--- config.mk ---
export PLATFORM = ihp-sg13g2
export DESIGN_NAME = max7219_scheduler
export DESIGN_NICKNAME = d
export VERILOG_FILES = /design/src/rtl/max7219_scheduler.sv
export SDC_FILE = /design/constraint.sdc
export NUM_CORES = 1
export LEC_CHECK = 0
export BUFFER_PORTS_ARGS = -buffer_cell sg13g2_buf_2
export CAP_MARGIN = 20
export CORE_MARGIN = 20
export CORE_UTILIZATION = 60
export CTS_BUF_LIST = sg13g2_buf_4
export CTS_CLUSTER_DIAMETER = 30
export DETAILED_ROUTE_END_ITERATION = 6
export GPL_ROUTABILITY_DRIVEN = 0
export PLACE_DENSITY = 0.79
export SYNTH_ARGS = -nofsm -noshare
export SYNTH_HDL_FRONTEND = slang
export SYNTH_SLANG_ARGS = --single-unit
--- constraint.sdc ---
create_clock -name clk -period 2.25 [get_ports clk]
set_clock_uncertainty 0.2 [all_clocks]
set_input_delay 0.1125 -clock clk [delete_from_list [all_inputs] [get_ports clk]]
set_output_delay 0.1125 -clock clk [all_outputs]
set_load 0.02 [all_outputs]
--- src/rtl/max7219_scheduler.sv ---
// ---------------------------------------------------------------------------
// max7219_scheduler
//
// Word-level controller for a MAX7219 display driver. After reset it sends
// the five-word power-up sequence. From then on it sends only what has
// changed:
//   - digits written into the eight-entry display buffer
//   - shutdown, decode and intensity settings that differ from what was sent
// It can also force a periodic resend of everything.
// Words go out one at a time to a 16-bit SPI shifter. A word is offered with
// a valid/ready handshake. The shifter then pulses done once the word has
// been shifted out.
//
// Parameters
//   SCAN_LIMIT      data written to the scan-limit register during init
//   REFRESH_CYCLES  clk cycles between forced full refreshes, 0 disables
//
// Ports
//   clk          in   system clock, rising edge
//   reset        in   asynchronous reset, active low
//   wr_en        in   display buffer write strobe
//   wr_digit     in   digit index 0..7 for the write
//   wr_data      in   digit code, bit 7 is the decimal point
//   intensity    in   brightness level (register 0x0A)
//   decode_mask  in   BCD decode mask (register 0x09)
//   blank        in   1 = shutdown mode, 0 = normal operation
//   word_valid   out  word offered to the serializer
//   word_addr    out  MAX7219 register address
//   word_data    out  register data
//   word_ready   in   serializer accepts the word while word_valid is high
//   word_done    in   pulse: accepted word fully shifted out
//   init_done    out  power-up sequence finished
//   busy         out  a word is offered or still being shifted
// ---------------------------------------------------------------------------
module max7219_scheduler #(
   parameter logic [2:0]  SCAN_LIMIT     = 3'd7,
   parameter int unsigned REFRESH_CYCLES = 1_000_000
) (
   input  logic       clk,
   input  logic       reset,
   input  logic       wr_en,
   input  logic [2:0] wr_digit,
   input  logic [7:0] wr_data,
   input  logic [3:0] intensity,
   input  logic [7:0] decode_mask,
   input  logic       blank,
   output logic       word_valid,
   output logic [7:0] word_addr,
   output logic [7:0] word_data,
   input  logic       word_ready,
   input  logic       word_done,
   output logic       init_done,
   output logic       busy
);

   typedef enum logic [1:0] {S_INIT, S_IDLE, S_ISSUE, S_WAIT} state_t;
   typedef enum logic [1:0] {SEL_DIGIT, SEL_SHUTDOWN, SEL_DECODE, SEL_INTENSITY} sel_t;

   localparam logic [31:0] REFRESH_LAST =
      (REFRESH_CYCLES == 0) ? 32'd0 : 32'(REFRESH_CYCLES - 1);

   state_t      state;
   sel_t        sel_kind;
   logic [2:0]  sel_digit;
   logic [2:0]  init_step;
   logic [7:0]  digit_buf [8];
   logic [7:0]  digit_dirty, dirty_next;
   logic        dirty_shutdown, dirty_decode, dirty_intensity;
   logic        shutdown_next, decode_next, intensity_next;
   logic [3:0]  intensity_q;
   logic [7:0]  decode_q;
   logic        blank_q;
   logic [31:0] refresh_cnt;

   logic        accept, init_finish, refresh_hit;
   logic [7:0]  shutdown_data, decode_data, intensity_data;
   logic [7:0]  init_addr, init_data, sel_addr, sel_data;
   logic [2:0]  first_dirty;

   assign busy           = word_valid | (state == S_WAIT);
   assign accept         = word_valid && word_ready && (state == S_ISSUE);
   assign init_finish    = (state == S_WAIT) && word_done && !init_done && (init_step == 3'd4);
   assign refresh_hit    = (REFRESH_CYCLES != 0) && init_done && (refresh_cnt == REFRESH_LAST);
   assign shutdown_data  = {7'h0, ~blank};
   assign decode_data    = decode_mask;
   assign intensity_data = {4'h0, intensity};

   // Power-up sequence: display test off, scan limit, decode, intensity, shutdown.
   always_comb begin
      init_addr = 8'h0F;
      init_data = 8'h00;
      case (init_step)
         3'd1:    begin init_addr = 8'h0B; init_data = {5'h0, SCAN_LIMIT}; end
         3'd2:    begin init_addr = 8'h09; init_data = decode_data;        end
         3'd3:    begin init_addr = 8'h0A; init_data = intensity_data;     end
         3'd4:    begin init_addr = 8'h0C; init_data = shutdown_data;      end
         default: begin init_addr = 8'h0F; init_data = 8'h00;              end
      endcase
   end

   // Lowest-index dirty digit, and the word for whatever IDLE selected.
   // Data is read live, so the word carries the value at load time.
   always_comb begin
      first_dirty = 3'd0;
      for (int i = 7; i >= 0; i--)
         if (digit_dirty[i]) first_dirty = 3'(i);
      case (sel_kind)
         SEL_SHUTDOWN:  begin sel_addr = 8'h0C; sel_data = shutdown_data;  end
         SEL_DECODE:    begin sel_addr = 8'h09; sel_data = decode_data;    end
         SEL_INTENSITY: begin sel_addr = 8'h0A; sel_data = intensity_data; end
         default:       begin sel_addr = {5'h0, sel_digit} + 8'd1; sel_data = digit_buf[sel_digit]; end
      endcase
   end

   // A flag is only cleared on acceptance if the accepted data is still the
   // current value; anything that changed while the word was held stays pending.
   // New writes, config changes and refresh set flags after the clear, so they win.
   always_comb begin
      dirty_next      = digit_dirty;
      shutdown_next   = dirty_shutdown;
      decode_next     = dirty_decode;
      intensity_next  = dirty_intensity;
      if (accept && sel_kind == SEL_DIGIT && word_data == digit_buf[sel_digit])
         dirty_next[sel_digit] = 1'b0;
      if (accept && sel_kind == SEL_SHUTDOWN && word_data == shutdown_data)
         shutdown_next = 1'b0;
      if (accept && sel_kind == SEL_DECODE && word_data == decode_data)
         decode_next = 1'b0;
      if (accept && sel_kind == SEL_INTENSITY && word_data == intensity_data)
         intensity_next = 1'b0;
      if (wr_en)
         dirty_next[wr_digit] = 1'b1;
      if (init_done && blank != blank_q)
         shutdown_next = 1'b1;
      if (init_done && decode_mask != decode_q)
         decode_next = 1'b1;
      if (init_done && intensity != intensity_q)
         intensity_next = 1'b1;
      if (refresh_hit) begin
         dirty_next     = 8'hFF;
         shutdown_next  = 1'b1;
         decode_next    = 1'b1;
         intensity_next = 1'b1;
      end
      if (init_finish) begin
         shutdown_next  = 1'b0;
         decode_next    = 1'b0;
         intensity_next = 1'b0;
      end
   end

   // Display buffer, dirty flags and config shadow copies.
   // The copies track the inputs during init too, so finishing init raises no false change.
   always_ff @(posedge clk or negedge reset) begin
      if (!reset) begin
         for (int i = 0; i < 8; i++) digit_buf[i] <= 8'h00;
         digit_dirty     <= 8'hFF;
         dirty_shutdown  <= 1'b0;
         dirty_decode    <= 1'b0;
         dirty_intensity <= 1'b0;
         intensity_q     <= 4'h0;
         decode_q        <= 8'h00;
         blank_q         <= 1'b0;
      end else begin
         if (wr_en) digit_buf[wr_digit] <= wr_data;
         digit_dirty     <= dirty_next;
         dirty_shutdown  <= shutdown_next;
         dirty_decode    <= decode_next;
         dirty_intensity <= intensity_next;
         intensity_q     <= intensity;
         decode_q        <= decode_mask;
         blank_q         <= blank;
      end
   end

   // Free-running refresh timer, started once init is complete.
   always_ff @(posedge clk or negedge reset) begin
      if (!reset)
         refresh_cnt <= 32'd0;
      else if (REFRESH_CYCLES != 0 && init_done)
         refresh_cnt <= refresh_hit ? 32'd0 : refresh_cnt + 32'd1;
   end

   // Handshake sequencer. S_INIT and S_ISSUE both load the word in their first cycle.
   // They then hold it until it is accepted. S_WAIT waits for the shifter to finish.
   always_ff @(posedge clk or negedge reset) begin
      if (!reset) begin
         state      <= S_INIT;
         init_step  <= 3'd0;
         sel_kind   <= SEL_DIGIT;
         sel_digit  <= 3'd0;
         word_valid <= 1'b0;
         word_addr  <= 8'h00;
         word_data  <= 8'h00;
         init_done  <= 1'b0;
      end else begin
         case (state)
            S_INIT: begin
               if (!word_valid) begin
                  word_addr  <= init_addr;
                  word_data  <= init_data;
                  word_valid <= 1'b1;
               end else if (word_ready) begin
                  word_valid <= 1'b0;
                  state      <= S_WAIT;
               end
            end
            S_IDLE: begin
               if (dirty_shutdown) begin
                  sel_kind <= SEL_SHUTDOWN;
                  state    <= S_ISSUE;
               end else if (dirty_decode) begin
                  sel_kind <= SEL_DECODE;
                  state    <= S_ISSUE;
               end else if (dirty_intensity) begin
                  sel_kind <= SEL_INTENSITY;
                  state    <= S_ISSUE;
               end else if (|digit_dirty) begin
                  sel_kind  <= SEL_DIGIT;
                  sel_digit <= first_dirty;
                  state     <= S_ISSUE;
               end
            end
            S_ISSUE: begin
               if (!word_valid) begin
                  word_addr  <= sel_addr;
                  word_data  <= sel_data;
                  word_valid <= 1'b1;
               end else if (word_ready) begin
                  word_valid <= 1'b0;
                  state      <= S_WAIT;
               end
            end
            S_WAIT: begin
               if (word_done) begin
                  if (init_done) begin
                     state <= S_IDLE;
                  end else if (init_step == 3'd4) begin
                     init_done <= 1'b1;
                     state     <= S_IDLE;
                  end else begin
                     init_step <= init_step + 3'd1;
                     state     <= S_INIT;
                  end
               end
            end
            default: state <= S_INIT;
         endcase
      end
   end

endmodule

==> impl_metrics.env <==
export IMPL_status="complete, but fails checks"
export IMPL_violations="fanout limit"
export IMPL_numCtsBuffers=49
export IMPL_viasPerCell=6.68
export IMPL_setup_viol=0
export IMPL_tightest_slew_ps=446
export IMPL_worstSetupPathType="flip-flop to flip-flop"
export IMPL_nNetsFinal=835
export IMPL_drtPass1Iterations=4
export IMPL_cts_tree="built"
export IMPL_slew_viol_final=0
export IMPL_ir_drop_mv=4.69
export IMPL_syn_inst=671
export IMPL_fmax_mhz=492
export IMPL_slowest_delay_ps=330
export IMPL_rr_worst_depth=8
export IMPL_grt_pass1_wl_mm=37.7
export IMPL_rsz0062_at_grt="false"
export IMPL_hold_violations=0
export IMPL_post_drt_wl_per_cell_microns=29.4
export IMPL_drt_iter0_drc=269
export IMPL_r2r_slack_ps=220
export IMPL_hold_class="input pin to flip-flop"
export IMPL_grt_start_max_net_pins=17
export IMPL_core_area_sq_um=21200
export IMPL_die_h_microns=188
export IMPL_taps=0
export IMPL_hold_path_cell_count=2
export IMPL_start_util_pct=62.3
export IMPL_antenna_found_initial=0
export IMPL_gr_total_overflow=0
export IMPL_routed_wl_mm=24.1
export IMPL_wl_metal3_mm=10.4
export IMPL_power_leakage_nw=497
export IMPL_path_clk_slew_ps=40
export IMPL_critPathMaxFanout=8
export IMPL_layout_commonest_cell="dfrbpq_1"
export IMPL_finalCriticalPeriod_ps=2030
export IMPL_critical_path_arrival_ps=2100
export IMPL_grt_use_total_pct=9.03
export IMPL_final_cell_mix="dfrbpq_1, mux2_1, buf_1"
export IMPL_power_density_nw_per_um2=487
export IMPL_vias=5477
export IMPL_setup_tns_ps=0
export IMPL_diodes=0
export IMPL_clkSinkCount=144
export IMPL_route_metal4_wl_microns=851
export IMPL_post_route_period_util_pct=90.3
export IMPL_port_buffers=43
export IMPL_yosysSeqAreaShare_pct=53.3
export IMPL_ys_ff_latch=144
export IMPL_cp_top_family="simple AND/OR/NAND/NOR gates"
export IMPL_ant_nets=0
export IMPL_post_route_drc_count=0
export IMPL_n_fill_cell=901
export IMPL_drv_fanout=1
export IMPL_yosysWarningCount=1
export IMPL_crit_chain="buf_1, inv_1, a221oi_1, o21ai_1, xor2_1, nor4_2, nand4_1, nand2_1"
export IMPL_insertion_delay_ps=390
export IMPL_slew_headroom_pct=82.2
export IMPL_netlist_cell_type_count=34
export IMPL_whs_ps=39.7
export IMPL_hpwl_mm=17.5
export IMPL_die_w_microns=188
export IMPL_critPathSlowestCell="nor4_2"
export IMPL_cts_root_buf="buf_4"
export IMPL_avgSynthCellArea_sq_um=19.7
export IMPL_drt_metal2_wl_mm=12.8
export IMPL_dpl_worst_slack_ps=283
export IMPL_htree_num_levels=5
export IMPL_stdcell_count=820
export IMPL_placed_cells=718
export IMPL_cp_depth=8
export IMPL_startpoint_type="flip-flop"
export IMPL_worst_path_buf_inv=2
export IMPL_drive_above_1_share_pct=12.4
export IMPL_timing_final_ws_setup_ps=219
export IMPL_routed_top_layer="Metal4"
export IMPL_fp_row_count=38
export IMPL_area_growth_pct=13.1
export IMPL_synth_ff_type="dfrbpq_1"
export IMPL_cp_required_ps=2320
export IMPL_die_area_sq_um=35500
export IMPL_netlist_area_sq_um=13200
export IMPL_cts_resized=0
export IMPL_postCtsSetupRepairBufs=0
export IMPL_first_global_vias=5564
export IMPL_crit_path_end_kind="flip-flop"
export IMPL_cts_max_path_buffers=3
export IMPL_cap_violations=0
export IMPL_ios=48
==> sequential cells by signal (all words and copies together) (netlist names), 3 cells and up <==
name	flops
digit_dirty	8
decode_q	8
refresh_cnt	32
intensity_q	4
init_step	3
word_data	8
word_addr	4
digit_buf	64
sel_digit	3
==> worst register-to-register path: stages (launching register included) <==
cell and delay (ps):
dfrbpq_1 270, buf_1 220, inv_1 200, a221oi_1 140, o21ai_1 150, xor2_1 140, nor4_2 330, nand4_1 190
nand2_1 70
==> logic make-up (layout without fill, tap and decap cells) <==
logic type             count (synthesis)  in the layout  synth area share, %
AO/OA/AOI/OAI                         71             71                 5.25
XOR/XNOR                              68             68                 7.46
buffers and inverters                 68            214                 4.25
flip-flops                           144            144                 53.3
multiplexers                          98             98                 14.5
other                                  1              4               0.0549
AND/OR/NAND/NOR                      221            221                 15.1
==> path summary, 6_finish.rpt <==
check,from,end
min,decode_mask[4],decode_q[4]
min in group asynchronous,reset,digit_buf[28]
max in group asynchronous,reset,word_addr[1]
max,sel_digit[2],digit_dirty[1]
min reg2reg,refresh_cnt[31],refresh_cnt[31]
max reg2reg,sel_digit[2],digit_dirty[1]
==> cell usage after synthesis, types with 9 or more instances <==
master    instances  area share [%]
nand3_1          34             2.3
inv_1            15            0.62
o21ai_1          36             2.5
nand2_1          39             2.1
nor4_1           13             1.1
nand4_1          18             1.5
nand2b_1         11            0.75
nor2b_1          18             1.2
buf_1            38             2.1
xor2_1           19             2.1
mux2_1           91              12
and2_1           12            0.82
a21oi_1          19             1.3
nor2_1           47             2.6
buf_2             9            0.62
a22oi_1          10            0.82
dfrbpq_1        144              53
nor3_1           10            0.69
xnor2_1          49             5.4
==> layer usage <==
metal   track usage, %  vias up
Metal4               0        0
Metal2            23.3     2594
Metal3            13.9      152
Metal1               -     2731
Metal5               0        -
==> through the flow <==
| stage | area [sq um] | util [%] | total power (W) |
|---|---|---|---|
| 3_5_place_dp | 13600 | 63.8 | 0.00574 |
| 6_report | 15000 | 70.4 | 0.00728 |
| 5_1_grt | 15000 | 70.4 | 0.00759 |
| 4_1_cts | 14800 | 69.7 | 0.00725 |
| 2_1_floorplan | 13200 | - | 0.00533 |
| 3_3_place_gp | 13600 | 63.8 | 0.00570 |
==> what timing repair did <==
action,4_1_cts,5_1_grt
setup endpoints to repair,0,0
hold endpoints to repair,110,9
hold buffers,28,9
==> where the power goes <==
part	total, W	switching [W]	internal, W
clock network	0.00150	0.000689	0.000816
logic	0.00139	0.000725	0.000664
registers	0.00439	0.000295	0.00410
total	0.00728	0.00171	0.00558
==> final cells by class <==
| class | instances | area (sq um) | area share, % |
|---|---|---|---|
| multi-input cells | 458 | 5600 | 37.4 |
| tie cells | 4 | 29.0 | 0.194 |
| clock buffers | 49 | 711 | 4.76 |
| flip-flops and latches | 144 | 7050 | 47.2 |
| inverters | 15 | 81.6 | 0.546 |
| clock inverters | 16 | 87.1 | 0.582 |
| repair buffers | 134 | 1390 | 9.31 |
Note: power is estimated with default switching activity, not from simulation.
